`config.mk`:
```
export PLATFORM = asap7
export DESIGN_NAME = serial_stream_bridge
export DESIGN_NICKNAME = d
export VERILOG_FILES = /design/src/rtl/serial_stream_bridge.sv
export SDC_FILE = /design/constraint.sdc
export NUM_CORES = 1
export LEC_CHECK = 0
export BUFFER_PORTS_ARGS = -buffer_cell BUFx2_ASAP7_75t_R
export CAP_MARGIN = 40
export CORE_MARGIN = 1
export CORE_UTILIZATION = 45
export CORNER = BC
export CTS_BUF_LIST = BUFx4_ASAP7_75t_R BUFx8_ASAP7_75t_R BUFx16f_ASAP7_75t_R
export DETAILED_ROUTE_END_ITERATION = 16
export PLACE_DENSITY = 0.71
export SLEW_MARGIN = 20
export SYNTH_ARGS = -nofsm -noshare
export SYNTH_HDL_FRONTEND = slang
export SYNTH_SLANG_ARGS = --single-unit
```
`constraint.sdc`:
```
# times in ps, capacitances in fF
create_clock -name CLOCK_50 -period 400 [get_ports CLOCK_50]
set_input_delay 80 -clock CLOCK_50 [delete_from_list [all_inputs] [get_ports CLOCK_50]]
set_output_delay 80 -clock CLOCK_50 [all_outputs]
set_load 2 [all_outputs]
```
`src/rtl/serial_stream_bridge.sv`:
```
// serial_stream_bridge
// Byte-stream bridge to the Altera_UP_Avalon_RS232 core register port.
// Polls the core for received bytes into a local RX FIFO and drains a local
// TX FIFO into the core whenever the core reports write space. User logic
// sees plain valid/ready byte streams.
// Optional feature: define SERIAL_STREAM_BRIDGE_ECHO_EN to add an echo_en
// input that loops received bytes straight back into the TX FIFO.
module serial_stream_bridge #(
    parameter int RX_DEPTH     = 16,
    parameter int TX_DEPTH     = 16,
    parameter int GAP_CYCLES   = 2,
    parameter int RESET_CYCLES = 4
) (
    input  logic                        CLOCK_50,
    input  logic                        reset,
`ifdef SERIAL_STREAM_BRIDGE_ECHO_EN
    input  logic                        echo_en,
`endif
    output logic                        uart_reset,
    output logic                        uart_address,
    output logic                        uart_read,
    output logic                        uart_write,
    output logic [31:0]                 uart_writedata,
    input  logic [31:0]                 uart_readdata,
    output logic [7:0]                  rx_data,
    output logic                        rx_valid,
    input  logic                        rx_ready,
    input  logic [7:0]                  tx_data,
    input  logic                        tx_valid,
    output logic                        tx_ready,
    output logic [$clog2(RX_DEPTH):0]   rx_count,
    output logic [$clog2(TX_DEPTH):0]   tx_count
);

    localparam int RX_AW = $clog2(RX_DEPTH);
    localparam int TX_AW = $clog2(TX_DEPTH);
    localparam int RX_CW = RX_AW + 1;
    localparam int TX_CW = TX_AW + 1;

    localparam logic [RX_CW-1:0] RX_FULL   = RX_CW'(RX_DEPTH);
    localparam logic [TX_CW-1:0] TX_FULL   = TX_CW'(TX_DEPTH);
    localparam logic [TX_CW-1:0] TX_ALMOST = TX_CW'(TX_DEPTH - 1);

    // Last cycle index of the timed states; a count of 0 or 1 still spends
    // the single cycle the state register needs to leave.
    localparam logic [15:0] RST_LAST = (RESET_CYCLES > 1) ? 16'(RESET_CYCLES - 1) : 16'd0;
    localparam logic [15:0] GAP_LAST = (GAP_CYCLES > 1)   ? 16'(GAP_CYCLES - 1)   : 16'd0;

    typedef enum logic [2:0] {
        S_RST,
        S_IDLE,
        S_RX_RD,
        S_RX_CAP,
        S_WS_RD,
        S_WS_CAP,
        S_TX_WR,
        S_GAP
    } state_t;

    state_t      state;
    state_t      state_next;
    logic [15:0] wait_cnt;
    logic        last_rx;

    logic [7:0]  rx_mem [RX_DEPTH];
    logic [RX_AW-1:0] rx_wr_ptr;
    logic [RX_AW-1:0] rx_rd_ptr;

    logic [7:0]  tx_mem [TX_DEPTH];
    logic [TX_AW-1:0] tx_wr_ptr;
    logic [TX_AW-1:0] tx_rd_ptr;

    // Core readdata fields: data byte, RVALID flag, and the upper half
    // (RAVAIL for the data register, WSPACE for the control register).
    logic        core_rvalid;
    logic [7:0]  core_byte;
    logic [15:0] core_wspace;
    logic        unused_readdata;

    logic        cap_hit;
    logic        rx_push;
    logic        rx_pop;
    logic        rx_elig;
    logic        tx_elig;
    logic        tx_pop;
    logic        user_push;
    logic [1:0]  tx_push_n;

    assign core_rvalid     = uart_readdata[15];
    assign core_byte       = uart_readdata[7:0];
    assign core_wspace     = uart_readdata[31:16];
    assign unused_readdata = ^uart_readdata[14:8];

    assign cap_hit = (state == S_RX_CAP) && core_rvalid;
    assign tx_elig = (tx_count != '0);
    assign tx_pop  = (state == S_TX_WR);

    assign rx_valid = (rx_count != '0);
    assign rx_data  = rx_mem[rx_rd_ptr];
    assign rx_pop   = rx_valid && rx_ready;

`ifdef SERIAL_STREAM_BRIDGE_ECHO_EN
    logic echo_push;
    logic echo_guard;

    assign echo_push = cap_hit && echo_en;
    assign rx_push   = cap_hit && !echo_en;
    assign rx_elig   = echo_en ? (tx_count < TX_FULL) : (rx_count < RX_FULL);
    // While an echo poll is in flight the last free TX slot is reserved
    // for the echoed byte, so a user push cannot steal it.
    assign echo_guard = echo_en && ((state == S_RX_RD) || (state == S_RX_CAP)) &&
                        (tx_count >= TX_ALMOST);
    assign tx_ready  = ((tx_count < TX_FULL) || tx_pop) && !echo_guard;
    assign user_push = tx_valid && tx_ready;
    assign tx_push_n = 2'(echo_push) + 2'(user_push);
`else
    assign rx_push   = cap_hit;
    assign rx_elig   = (rx_count < RX_FULL);
    assign tx_ready  = (tx_count < TX_FULL) || tx_pop;
    assign user_push = tx_valid && tx_ready;
    assign tx_push_n = {1'b0, user_push};
`endif

    // Next-state logic: timed reset hold, round-robin service, poll/capture sequences.
    always_comb begin
        state_next = state;
        case (state)
            S_RST: begin
                if (wait_cnt == RST_LAST) begin
                    state_next = S_IDLE;
                end
            end
            S_IDLE: begin
                if (rx_elig && (!tx_elig || !last_rx)) begin
                    state_next = S_RX_RD;
                end else if (tx_elig) begin
                    state_next = S_WS_RD;
                end
            end
            S_RX_RD:  state_next = S_RX_CAP;
            S_RX_CAP: state_next = S_IDLE;
            S_WS_RD:  state_next = S_WS_CAP;
            S_WS_CAP: state_next = (core_wspace != 16'd0) ? S_TX_WR : S_IDLE;
            S_TX_WR:  state_next = (GAP_CYCLES == 0) ? S_IDLE : S_GAP;
            S_GAP: begin
                if (wait_cnt == GAP_LAST) begin
                    state_next = S_IDLE;
                end
            end
            default:  state_next = S_RST;
        endcase
    end

    // State register, dwell counter for timed states, and round-robin memory.
    always_ff @(posedge CLOCK_50) begin
        if (reset) begin
            state    <= S_RST;
            wait_cnt <= 16'd0;
            last_rx  <= 1'b0;
        end else begin
            state    <= state_next;
            wait_cnt <= (state_next != state) ? 16'd0 : wait_cnt + 16'd1;
            if (state_next == S_RX_RD) begin
                last_rx <= 1'b1;
            end else if (state_next == S_WS_RD) begin
                last_rx <= 1'b0;
            end
        end
    end

    // Core strobes are registered from the next state so each is high
    // exactly while the FSM sits in the matching state.
    always_ff @(posedge CLOCK_50) begin
        if (reset) begin
            uart_reset     <= 1'b1;
            uart_read      <= 1'b0;
            uart_write     <= 1'b0;
            uart_address   <= 1'b0;
            uart_writedata <= 32'd0;
        end else begin
            uart_reset     <= (state_next == S_RST);
            uart_read      <= (state_next == S_RX_RD) || (state_next == S_WS_RD);
            uart_write     <= (state_next == S_TX_WR);
            uart_address   <= (state_next == S_WS_RD);
            uart_writedata <= (state_next == S_TX_WR) ? {24'd0, tx_mem[tx_rd_ptr]} : 32'd0;
        end
    end

    // RX FIFO storage; only written when a captured byte is pushed.
    always_ff @(posedge CLOCK_50) begin
        if (rx_push) begin
            rx_mem[rx_wr_ptr] <= core_byte;
        end
    end

    // RX FIFO pointers and occupancy; push and pop in one cycle cancel out.
    always_ff @(posedge CLOCK_50) begin
        if (reset) begin
            rx_wr_ptr <= '0;
            rx_rd_ptr <= '0;
            rx_count  <= '0;
        end else begin
            if (rx_push) begin
                rx_wr_ptr <= rx_wr_ptr + RX_AW'(1);
            end
            if (rx_pop) begin
                rx_rd_ptr <= rx_rd_ptr + RX_AW'(1);
            end
            rx_count <= rx_count + RX_CW'(rx_push) - RX_CW'(rx_pop);
        end
    end

    // TX FIFO storage; an echoed byte lands ahead of a same-cycle user byte.
    always_ff @(posedge CLOCK_50) begin
`ifdef SERIAL_STREAM_BRIDGE_ECHO_EN
        if (echo_push) begin
            tx_mem[tx_wr_ptr] <= core_byte;
            if (user_push) begin
                tx_mem[tx_wr_ptr + TX_AW'(1)] <= tx_data;
            end
        end else if (user_push) begin
            tx_mem[tx_wr_ptr] <= tx_data;
        end
`else
        if (user_push) begin
            tx_mem[tx_wr_ptr] <= tx_data;
        end
`endif
    end

    // TX FIFO pointers and occupancy; the FSM pops the head in TX_WR.
    always_ff @(posedge CLOCK_50) begin
        if (reset) begin
            tx_wr_ptr <= '0;
            tx_rd_ptr <= '0;
            tx_count  <= '0;
        end else begin
            tx_wr_ptr <= tx_wr_ptr + TX_AW'(tx_push_n);
            if (tx_pop) begin
                tx_rd_ptr <= tx_rd_ptr + TX_AW'(1);
            end
            tx_count <= tx_count + TX_CW'(tx_push_n) - TX_CW'(tx_pop);
        end
    end

endmodule
```
Yosys cells after proc, flatten, opt, wreduce, memory -nomap -nowiden
Memory sizes are Yosys's and may differ from the RTL's. A register that Yosys moved wholly into a read port is not among the register bits.
Index checks and enable logic that the tools add are counted.

storage, ports and cells
  register bits after elaboration = 74
  memory bits (writable) = 256
  word-level logic and storage cells = 72
  memories kept = 2

cells by class
  $add $sub $neg = 9
  order comparisons = 2
  equality and inequality tests = 13
  mux-type cells = 14
  bitwise gates (word level) = 1
  reductions and logical operators = 17

memory list
  name    depth  width  rd ports  clocked after memory_dff  wr ports  RTL line  source
  rx_mem  16     8      1         1                         1         65        logic [7:0] rx_mem [RX_DEPTH];
  tx_mem  16     8      1         1                         1         69        logic [7:0] tx_mem [TX_DEPTH];

operators with widths
  kind                     count
  $pmux W3 S8              1
  $eq A3 B3 Y1 const B     6
  $add A16 B1 Y16 const B  1
  $eq A16 B1 Y1 const B    1
  $eq A16 B2 Y1 const B    1
  $reduce_bool A16 Y1      1
  $mux W3                  5
  $add A4 B1 Y4 const B    3
  $add A5 B1 Y5            2
  $lt A5 B5 Y1 const B     2
  $reduce_bool A5 Y1       2
  $sub A5 B1 Y5            2
  $eq A3 B2 Y1 const B     3
  $mux W4                  2
  $logic_not A3 Y1         2
  $mux W1                  6
  $add A4 B1 Y4            1
  $logic_and A1 B1 Y1      4
  $reduce_or A2 Y1         2
  $eq A3 B1 Y1 const B     1
  $logic_or A1 B1 Y1       3
  $ne A3 B3 Y1             1
  $logic_not A1 Y1         2
  $reduce_bool A2 Y1       1
  $not A1 Y1               1

Longest topological paths before layout
Gate-level depths: netlist (run 1).

  depth in word-level cells = 9
  mapped depth = 11
  depth with buffers taken out = 10

Worst setup path before layout (run 1)
No wires, ideal clock.

  path type = reg2reg
  from = register state[1]
  to = register rx_count[4]
  library setup time = 15.0 ps
  arrival time = 261.1 ps
  data required time = 385.0 ps
  slack = 123.9 ps
  stages on the path, launching flop included = 11
  path buffers = 1
  clock period less this slack = 276.1 ps
  cell sequence = DFFHQNx1 -> INVx1 -> AND4x2 -> BUFx4f -> XNOR2x2 -> NOR2x1 -> FAx1 -> NOR2x1 -> AO32x1 -> XNOR2x2 -> AND2x2

between the ends
  cells in the longest elaborated chain, start to end = 4

ends and longest elaborated chain
  item                    RTL line  source
  from (decl)             60        state_t state;
  from (signal assigned)  161       state <= state_next;
  $eq A3 B2 Y1            94        assign cap_hit = (state == S_RX_CAP) && core_rvalid;
  $logic_and A1 B1 Y1     94
  $add A5 B1 Y5           209       rx_count <= rx_count + RX_CW'(rx_push) - RX_CW'(rx_pop);
  $sub A5 B1 Y5           209
  to (signal assigned)    209
  to (decl)               31        output logic [$clog2(RX_DEPTH):0] rx_count,

No other way between the ends.
A chain may end at the register's enable or synchronous reset.

==> reports/metrics.yaml, run 1 <==
logic_synthesis:
  ys_async_sr_fraction: 0
  synth.avg_cell_area_um2: 0.126
  synth_warnings: 1
  synth.yosys.seq_area_share: 0.423
  syn-cell-area_um2: 219
  syn_inst: 1742
  ys.flop_type: "DFFHQNx1"
  ys_ff_latch: 318
  synth_cell_types: 39
clock_network:
  htree_levels: 1
  post-cts-setup-buffers: 0
  cts_tree: "done"
  root_buffer: "BUFx8"
  cts_made_buffers: 18
  clock_sinks: 318
  clock_path_buffers: 3
  ctsHoldBuffers: 0
  post_cts_resized: 0
  clk_pin_slew_ps: 15
  insertion_delay_ps: 67
sta:
  rsz0062_at_grt: "false"
  maxSlewHeadroom: 0.544
  max_slew.worst_pin.slew_ps: 146
  report.final.slew_viol_count: 0
  timing.setup.tns_ps: 0
  finalCritPeriodShare: 0.974
  finalHoldViolations: 0
  period_needed_ps: 390
  fmax_mhz: 2570
  skew_ps: 6.44
  finalSetupViolations: 0
critical_path:
  rrSetupSlack_ps: 108
  rr_endpoint: "rx_count[4]"
  worstPathMaxFanout: 44
  cp.arrival_ps: 310
  end_kind: "output port"
  cp_data_required_time_ps: 320
  cp-start-kind: "flip-flop"
  critPathKind: "reg -> out"
  r2r_cells: 9
  r2r_start: "state[1]"
finish:
  seq_area_um2: 92.8
  layout-area-overhead-vs-synth_pct: 3.33
  mostFrequentLayoutCells: "DFFHQNx1 (316), NAND2x1 (240), AO21x1 (189)"
  final_nets: 1761
  drive_gt1_frac: 0.267
  fin_area_um2: 226
  nFillCells: 2314
  multi_input_area_um2: 107
  layout_commonest_cell: "DFFHQNx1"
  diodes: 0
floorplan:
  die_y_um: 24.1
  start_util: 0.455
  rows: 81
  fp.coreArea_um2: 482
  die_area_um2: 579
  num_io_pins: 100
  die_w_um: 24.1
drt:
  postRouteAntennaNets: 0
  wl_per_cell_um: 2.15
  wl_m3_um: 1940
  wl_um: 4060
  m2_length_um: 1710
  vias: 14200
  top_layer: "M5"
  drtIter0Drc: 319
  wl_m4_um: 327
  drc: 0
  dr.pass1.iters: 4
  routed_via_density: 7.52
place:
  post_dp_cell_area_um2: 220
  place_hpwl_um: 2630
  gp_congestion: 0.559
  io_buffers: 68
power_and_ir_drop:
  p_leak_nw: 154
  p_per_area_nw_per_um2: 13900
  vdd_drop_max_mv: 7.13
global_routing:
  grt_max_degree: 56
  grt_pass1_wl_um: 6340
  grt-ovfl-total: 0
  grt_pass1_vias: 12500
  grt.total_usage: 0.0819
min_path:
  hold_path_end: "state[1]"
  min_from: "reset"
  hp-class: "in -> reg"
  min_path_cells: 2
run:
  max_cap_violations: 0
status:
  outcome: "finished clean"
worst max-delay path, stage by stage (launching register included):
cell	delay, ps
DFFHQNx2	73
BUFx6f	37
OA211x2	37
OR3x1	24
AND3x1	13
AO21x1	16
BUFx2	16
synthesized netlist by cell type, drive strengths merged (16+ instances only):
library cell  instances  area [um^2]
OA211               121         14.1
AND3                 82         7.20
BUF                 151         11.6
OA21                132         13.5
OR3                  62         5.42
NAND2               247         22.0
AND2                 39         3.88
OAI21                17         1.98
INV                 168         7.41
AO21                189         16.5
DFFHQN              318         92.7
XNOR2                16         2.57
NOR2                133         11.6
how the worst max path moves through the flow:
| stage | startpoint | endpoint | slack (ps) | cells past startpoint |
|---|---|---|---|---|
| final | flip-flop | rx_data[6] | 10 | 6 |
| after floorplan | state[1] | rx_count[4] | 124 | 10 |
| after detailed placement | flip-flop | rx_data[0] | 93 | 7 |
| after global placement | flip-flop | rx_data[4] | 94 | 7 |
| after CTS | flip-flop | rx_data[0] | 18 | 7 |
| after global routing | flip-flop | rx_data[6] | 4 | 7 |
report_power, final:
part           switching, W  internal, W
Sequential         0.000109      0.00139
Combinational      0.000341     0.000422
Clock              0.000424     0.000446
layout make-up:
class | instances | share of cell area
Multi-Input combinational cell | 1104 | 0.474
Sequential cell | 318 | 0.410
Inverter | 168 | 0.0327
Timing Repair Buffer | 81 | 0.0285
Clock buffer | 22 | 0.0276
Tap cell | 162 | 0.0209
Tie cell | 24 | 0.00464
Clock inverter | 8 | 0.00219
metal layers:
metal	vias to the layer above	global-route usage
M5	0	0.0145
M7	-	0
M4	86	0.0152
M6	0	0
M3	633	0.161
M2	7820	0.208
M1	5651	-
flip-flops by register name (all words and copies together) (netlist names), named ones only:
name and flops:
last_rx 1, rx_count 5, rx_mem 128, rx_rd_ptr 4, rx_wr_ptr 4, state 3
tx_count 5, tx_mem 128, tx_rd_ptr 4, tx_wr_ptr 4, uart_address 1, uart_read 1
uart_reset 1, uart_write 1, uart_writedata 8, wait_cnt 16
metrics by stage:
step	utilization	instances	power [W]	hold WS (ps)	setup slack [ps]
after floorplan	-	1765	0.00221	43.4	124
after global placement	0.455	1856	0.00230	44.2	93.6
after detailed placement	0.456	1857	0.00231	44.2	92.9
after CTS	0.470	1887	0.00314	31.3	18.5
after global routing	0.470	1887	0.00321	31.6	3.82
final	0.470	1887	0.00314	33.5	10.3
cell families (layout without fill, tap and decap cells):
logic type,after synthesis,in the layout,share of synthesized area
simple gates,606,606,0.251
compound gates,471,471,0.219
buf+inv,319,279,0.0870
flops,318,318,0.423
xor+xnor,25,25,0.0183
fa+ha+maj,2,2,0.00186
other cells,1,24,0.000200
No activity file was read; power rests on OpenSTA's default activity.
==> run 2: changes to the inputs <==
==> constraint.sdc (replaced) <==
# times in ps, capacitances in fF
create_clock -name CLOCK_50 -period 400 [get_ports CLOCK_50]
set_input_delay 40 -clock CLOCK_50 [delete_from_list [all_inputs] [get_ports CLOCK_50]]
set_output_delay 40 -clock CLOCK_50 [all_outputs]
set_load 2 [all_outputs]
==> run 2 against run 1 <==
  * Sequential power about the same
  * Worst hold slack got worse by 29 ps
  * Clock power increased by 2%
  * Via count about the same
  * Sequential cell count unchanged
  * Register-to-register slack about the same
  * Critical path type unchanged
  * Sequential share of layout area decreased by 0.053 points
==> reports/metrics.yaml, run 2 (synthesized netlist as in run 1, its figures left out) <==
status:
  outcome: "finished clean"  # unchanged
drt:
  drtIter0Drc: 314  # was 319
  routed_via_density: 7.51  # was 7.52
  postRouteAntennaNets: 0  # unchanged
  vias: 14200  # about the same
  wl_per_cell_um: 2.14  # was 2.15 um
  drc: 0  # unchanged
  dr.pass1.iters: 4  # unchanged
  wl_um: 4050  # was 4060 um
finish:
  layout-area-overhead-vs-synth_pct: 3.47  # was 3.33%
  largestRegisters: "rx_mem x128, tx_mem x128, wait_cnt x16"  # unchanged
  drive_gt1_frac: 0.268  # was 0.267
  final_nets: 1762  # was 1,761
  nFillCells: 2296  # was 2,314
  instances_no_fill: 1890  # was 1,887
  layout_commonest_cell: "DFFHQNx1"  # unchanged
  diodes: 0  # unchanged
  mostFrequentLayoutCells: "DFFHQNx1 (316), NAND2x1 (240), AO21x1 (189)"  # unchanged
clock_network:
  clk_pin_slew_ps: 14  # was 15 ps
  clock_path_buffers: 3  # unchanged
  cts_tree: "done"  # unchanged
  root_buffer: "BUFx8"  # unchanged
  cts_made_buffers: 18  # unchanged
  clock_sinks: 318  # unchanged
  post_cts_resized: 0  # unchanged
  insertion_delay_ps: 67  # about the same
  htree_levels: 1  # unchanged
sta:
  fmax_mhz: 2770  # was 2570 MHz
  max_slew.worst_pin.slew_ps: 159  # was 146 ps
  report.final.slew_viol_count: 0  # unchanged
  rsz0062_at_grt: "false"  # unchanged
  finalSetupViolations: 0  # unchanged
  hold_ws_ps: 4.34  # was 33.5 ps
  finalHoldViolations: 0  # unchanged
  skew_ps: 6.37  # was 6.44 ps
  finalCritPeriodShare: 0.903  # was 0.974
  period_needed_ps: 361  # was 390 ps
  timing.setup.tns_ps: 0  # unchanged
  maxSlewHeadroom: 0.502  # was 0.544
place:
  io_buffers: 68  # unchanged
  gp_congestion: 0.556  # was 0.559
  place_hpwl_um: 2630  # about the same
  place_inst: 1857  # unchanged
critical_path:
  rr_endpoint: "tx_mem[1][2]"  # was rx_count[4]
  cp-start-kind: "flip-flop"  # unchanged
  rrSetupSlack_ps: 107  # was 108 ps
  end_kind: "output port"  # unchanged
  r2r_start: "state[1]"  # unchanged
  r2r_cells: 5  # was 9
  critPathTopFamily: "flip-flops"  # unchanged
  critical-path-slowest-cell: "DFFHQNx2"  # unchanged
  cp.arrival_ps: 321  # was 310 ps
  worstPathMaxFanout: 37  # was 44
  worstPathCellList: "BUFx3, NAND2x1, OA211x2, OR3x1, AND3x1, AO21x1, BUFx2"  # was BUFx6f, OA211x2, OR3x1, AND3x1, AO21x1, BUFx2
  cp_data_required_time_ps: 360  # was 320 ps
  slowest_delay_ps: 86  # was 73 ps
  critPathKind: "reg -> out"  # unchanged
  crit_buf_inv: 2  # unchanged
floorplan:
  die_w_um: 24.1  # unchanged
  fp.coreArea_um2: 482  # unchanged
  die_area_um2: 579  # unchanged
  rows: 81  # unchanged
  die_y_um: 24.1  # unchanged
  start_util: 0.455  # unchanged
  num_io_pins: 100  # unchanged
global_routing:
  grt_pass1_wl_um: 6350  # was 6340 um
  grt_pass1_vias: 12600  # was 12,500
  grt-ovfl-total: 0  # unchanged
  grt_max_degree: 49  # was 56
  grt.total_usage: 0.0821  # was 0.0819
min_path:
  hp-class: "in -> reg"  # unchanged
  min_path_cells: 3  # was 2
  hold_path_end: "rx_count[1]"  # was state[1]
  min_from: "reset"  # unchanged
run:
  max_cap_violations: 0  # unchanged
power_and_ir_drop:
  p_leak_nw: 154  # about the same
  p_per_area_nw_per_um2: 13900  # about the same
  vdd_drop_max_mv: 7.66  # was 7.13 mV
run 2: changes by cell type in the layout (fill, tap and decap cells not counted):
| cell | previous run | this run |
|---|---|---|
| BUFx16f | 18 | 17 |
| BUFx3 | 10 | 11 |
| BUFx8 | 4 | 6 |
| INVx3 | 2 | 0 |
| INVx2 | 7 | 6 |
| INVx8 | 0 | 1 |
| BUFx4 | 1 | 4 |
| BUFx6f | 2 | 1 |
| BUFx2 | 68 | 69 |
run 2: layer usage:
| metal | vias up | wire length, um | track usage |
|---|---|---|---|
| M3 | 642 | 1960 | 0.165 |
| M6 | 0 | 0 | 0 |
| M7 | - | 0 | 0 |
| M2 | 7807 | 1660 | 0.205 |
| M1 | 5655 | - | - |
| M4 | 89 | 348 | 0.0156 |
| M5 | 0 | 77 | 0.0136 |
run 2: power breakdown:
part	internal [W]	switching, W
Sequential	0.00139	0.000116
Combinational	0.000424	0.000335
Clock	0.000463	0.000424
Total	0.00228	0.000874
run 2: metrics by stage:
stage | util | setup slack [ps] | instance area (um^2) | power [W]
2_1_floorplan | - | 124 | 220 | 0.00221
3_3_place_gp | 0.455 | 112 | 219 | 0.00230
3_5_place_dp | 0.456 | 109 | 220 | 0.00231
4_1_cts | 0.471 | 43.0 | 227 | 0.00316
5_1_grt | 0.471 | 30.3 | 227 | 0.00323
6_report | 0.471 | 38.8 | 227 | 0.00315
run 2: final cells by class:
cell class                      count  area (um^2)  share of cell area
Sequential cell                   318         92.8               0.409
Tie cell                           24         1.05             0.00463
Multi-Input combinational cell   1104          107               0.473
Tap cell                          162         4.72              0.0208
Clock buffer                       26         6.59              0.0291
Timing Repair Buffer               82         6.46              0.0285
Clock inverter                      6        0.437             0.00193
Inverter                          168         7.41              0.0327
run 2: worst max path at each step:
| stage | startpoint | endpoint | slack (ps) | cells past startpoint |
|---|---|---|---|---|
| after floorplan | state[1] | rx_count[4] | 124 | 10 |
| after global placement | state[1] | tx_mem[1][6] | 112 | 5 |
| after detailed placement | state[1] | rx_count[4] | 109 | 9 |
| after CTS | flip-flop | rx_data[4] | 43 | 7 |
| after global routing | flip-flop | rx_data[4] | 30 | 6 |
| final | flip-flop | rx_data[4] | 39 | 7 |
run 2: worst reg2reg max path, stage by stage, from the launching register on:
cell and delay (ps):
DFFHQNx1 53, INVx1 31, AO31x2 29, AND3x1 51, NAND2x1 82, OA21x2 38
run 2: what timing repair did:
action	CTS	global route
endpoints found under the hold margin	6	0
setup buffers	0	0
hold buffers	1	0
==> run 3: changes to the inputs <==
Settings changed: REMOVE_ABC_BUFFERS set to 1.
==> run 3 against run 2 <==
  * Non-clock buffer count down 2
  * Worst hold slack worse by 0.89 ps
  * Fmax up 7.4%
  * Sequential share of layout area down 0.092 points
  * First-iteration DRC count up 7.3%
  * Clock-buffer cell count down 1
  * Combinational power about the same
  * Register-to-register slack better by 4 ps
  * Critical path type unchanged
  * Global-route usage down 0.11 points
==> reports/metrics.yaml, run 3 (synthesized netlist as in run 1, its figures left out) <==
global_routing:
  grt-ovfl-total: 0  # unchanged
  grt_max_degree: 49  # unchanged
  grt.total_usage: 0.0810  # was 0.0821
  busiest_layer: "M2"  # unchanged
  grt_use_m3: 0.164  # was 0.165
  grt_pass1_vias: 12700  # was 12,600
  grt_pass1_wl_um: 6320  # was 6350 um
  m2_usage: 0.201  # was 0.205
  grt_use_m4: 0.0144  # was 0.0156
floorplan:
  die_w_um: 24.1  # unchanged
  rows: 81  # unchanged
  fp.coreArea_um2: 482  # unchanged
  num_io_pins: 100  # unchanged
  die_y_um: 24.1  # unchanged
  start_util: 0.455  # unchanged
  die_area_um2: 579  # unchanged
finish:
  drive_gt1_frac: 0.267  # was 0.268
  mostFrequentLayoutCells: "DFFHQNx1 (316), NAND2x1 (240), AO21x1 (189)"  # unchanged
  diodes: 0  # unchanged
  final_nets: 1760  # was 1,762
  nFillCells: 2319  # was 2,296
  utilization: 0.472  # was 0.471
  layout-area-overhead-vs-synth_pct: 3.70  # was 3.47%
  layout_commonest_cell: "DFFHQNx1"  # unchanged
  largestRegisters: "rx_mem x128, tx_mem x128, wait_cnt x16"  # unchanged
critical_path:
  worstPathMaxFanout: 23  # was 37
  critPathKind: "reg -> out"  # unchanged
  cp-start-kind: "flip-flop"  # unchanged
  cp.arrival_ps: 296  # was 321 ps
  r2r_start: "state[1]"  # unchanged
  slowest_delay_ps: 70  # was 86 ps
  end_kind: "output port"  # unchanged
  cp_data_required_time_ps: 360  # about the same
  critical-path-slowest-cell: "DFFHQNx2"  # unchanged
  worstPathCellList: "BUFx3, NAND2x1, OA211x2, OR3x1, AND3x1, AO21x1, BUFx2"  # unchanged
sta:
  hold_ws_ps: 3.45  # was 4.34 ps
  max_slew.worst_pin.slew_ps: 158  # was 159 ps
  finalSetupViolations: 0  # unchanged
  maxSlewHeadroom: 0.506  # was 0.502
  period_needed_ps: 336  # was 361 ps
  rsz0062_at_grt: "false"  # unchanged
  fmax_mhz: 2970  # was 2770 MHz
  skew_ps: 6.11  # was 6.37 ps
  report.final.slew_viol_count: 0  # unchanged
  finalHoldViolations: 0  # unchanged
  finalCritPeriodShare: 0.841  # was 0.903
drt:
  m2_length_um: 1670  # was 1660 um
  dr.pass1.iters: 4  # unchanged
  postRouteAntennaNets: 0  # unchanged
  wl_per_cell_um: 2.10  # was 2.14 um
  wl_um: 3970  # was 4050 um
  wl_m4_um: 314  # was 348 um
  drc: 0  # unchanged
  vias: 14000  # was 14,200
  routed_via_density: 7.39  # was 7.51
  wl_m3_um: 1900  # was 1960 um
  drtIter0Drc: 337  # was 314
min_path:
  min_from: "reset"  # unchanged
  hp-class: "in -> reg"  # unchanged
clock_network:
  post_cts_resized: 0  # unchanged
  root_buffer: "BUFx8"  # unchanged
  post-cts-setup-buffers: 0  # unchanged
  clock_path_buffers: 3  # unchanged
  insertion_delay_ps: 67  # about the same
  htree_levels: 1  # unchanged
  clk_pin_slew_ps: 14  # about the same
  ctsHoldBuffers: 1  # unchanged
  cts_tree: "done"  # unchanged
  cts_made_buffers: 18  # unchanged
  clock_sinks: 318  # unchanged
place:
  gp_congestion: 0.553  # was 0.556
  place_hpwl_um: 2570  # was 2630 um
  io_buffers: 68  # unchanged
power_and_ir_drop:
  internal_power_w: 0.00228  # about the same
  p_comb_frac: 0.241  # about the same
  switching_power_w: 0.000883  # was 0.000874 W
  clkPwrFrac: 0.284  # was 0.281
  p_leak_nw: 154  # about the same
  netSwitchingFraction: 0.279  # was 0.277
  p_per_area_nw_per_um2: 13900  # about the same
  vdd_drop_max_mv: 8.52  # was 7.66 mV
  total_power_w: 0.00316  # was 0.00315 W
  p_seq_frac: 0.475  # was 0.478
status:
  outcome: "finished clean"  # unchanged
run:
  max_cap_violations: 0  # unchanged
==> run 3: worst max-delay path, delay by kind of cell (launching register included) <==
kind	cells	cell delay (ps)
flops	1	70
buf+inv	2	57
simple gates	3	48
compound gates	2	45
==> run 3: path summary, 6_finish.rpt <==
check                      end  slack, ps  cells after the start
setup / recovery    rx_data[2]         64                      7
hold / removal        state[1]          3                      3
setup reg to reg   rx_count[4]        111                      9
hold reg to reg   tx_mem[9][3]         45                      2
==> run 3: per-layer routing <==
layer	part of all wire	up-vias
M6	0	0
M4	0.079	84
M2	0.42	7624
M1	-	5651
M3	0.48	591
M5	0.023	0
M7	0	-
==> run 3: cell type report <==
class | count | area, um^2 | area share
sequential | 318 | 92.8 | 0.408
clock buffer | 25 | 6.49 | 0.0286
inverter | 168 | 7.41 | 0.0326
clock inverter | 7 | 1.05 | 0.00462
timing repair buffer | 80 | 6.46 | 0.0284
tap | 162 | 4.72 | 0.0208
multi-input combinational | 1104 | 107 | 0.472
tie | 24 | 1.05 | 0.00462
==> run 3: power groups by stage <==
stage	clock (W)	combinational [W]	sequential [W]
after CTS	0.000908	0.000765	0.00150
after global placement	0	0.000755	0.00154
after global routing	0.000940	0.000797	0.00151
after detailed placement	0	0.000761	0.00154
after floorplan	0	0.000603	0.00157
final	0.000899	0.000762	0.00150
==> run 3: metrics by stage <==
stage / cells / setup WS (ps) / instance area, um^2 / TNS (ps)
floorplan: 1614 / -51.9 / 208 / -547
global placement: 1853 / 112 / 219 / 0
global route: 1888 / 50.8 / 227 / 0
detailed placement: 1855 / 108 / 220 / 0
finish: 1888 / 63.6 / 227 / 0
CTS: 1888 / 61.9 / 227 / 0
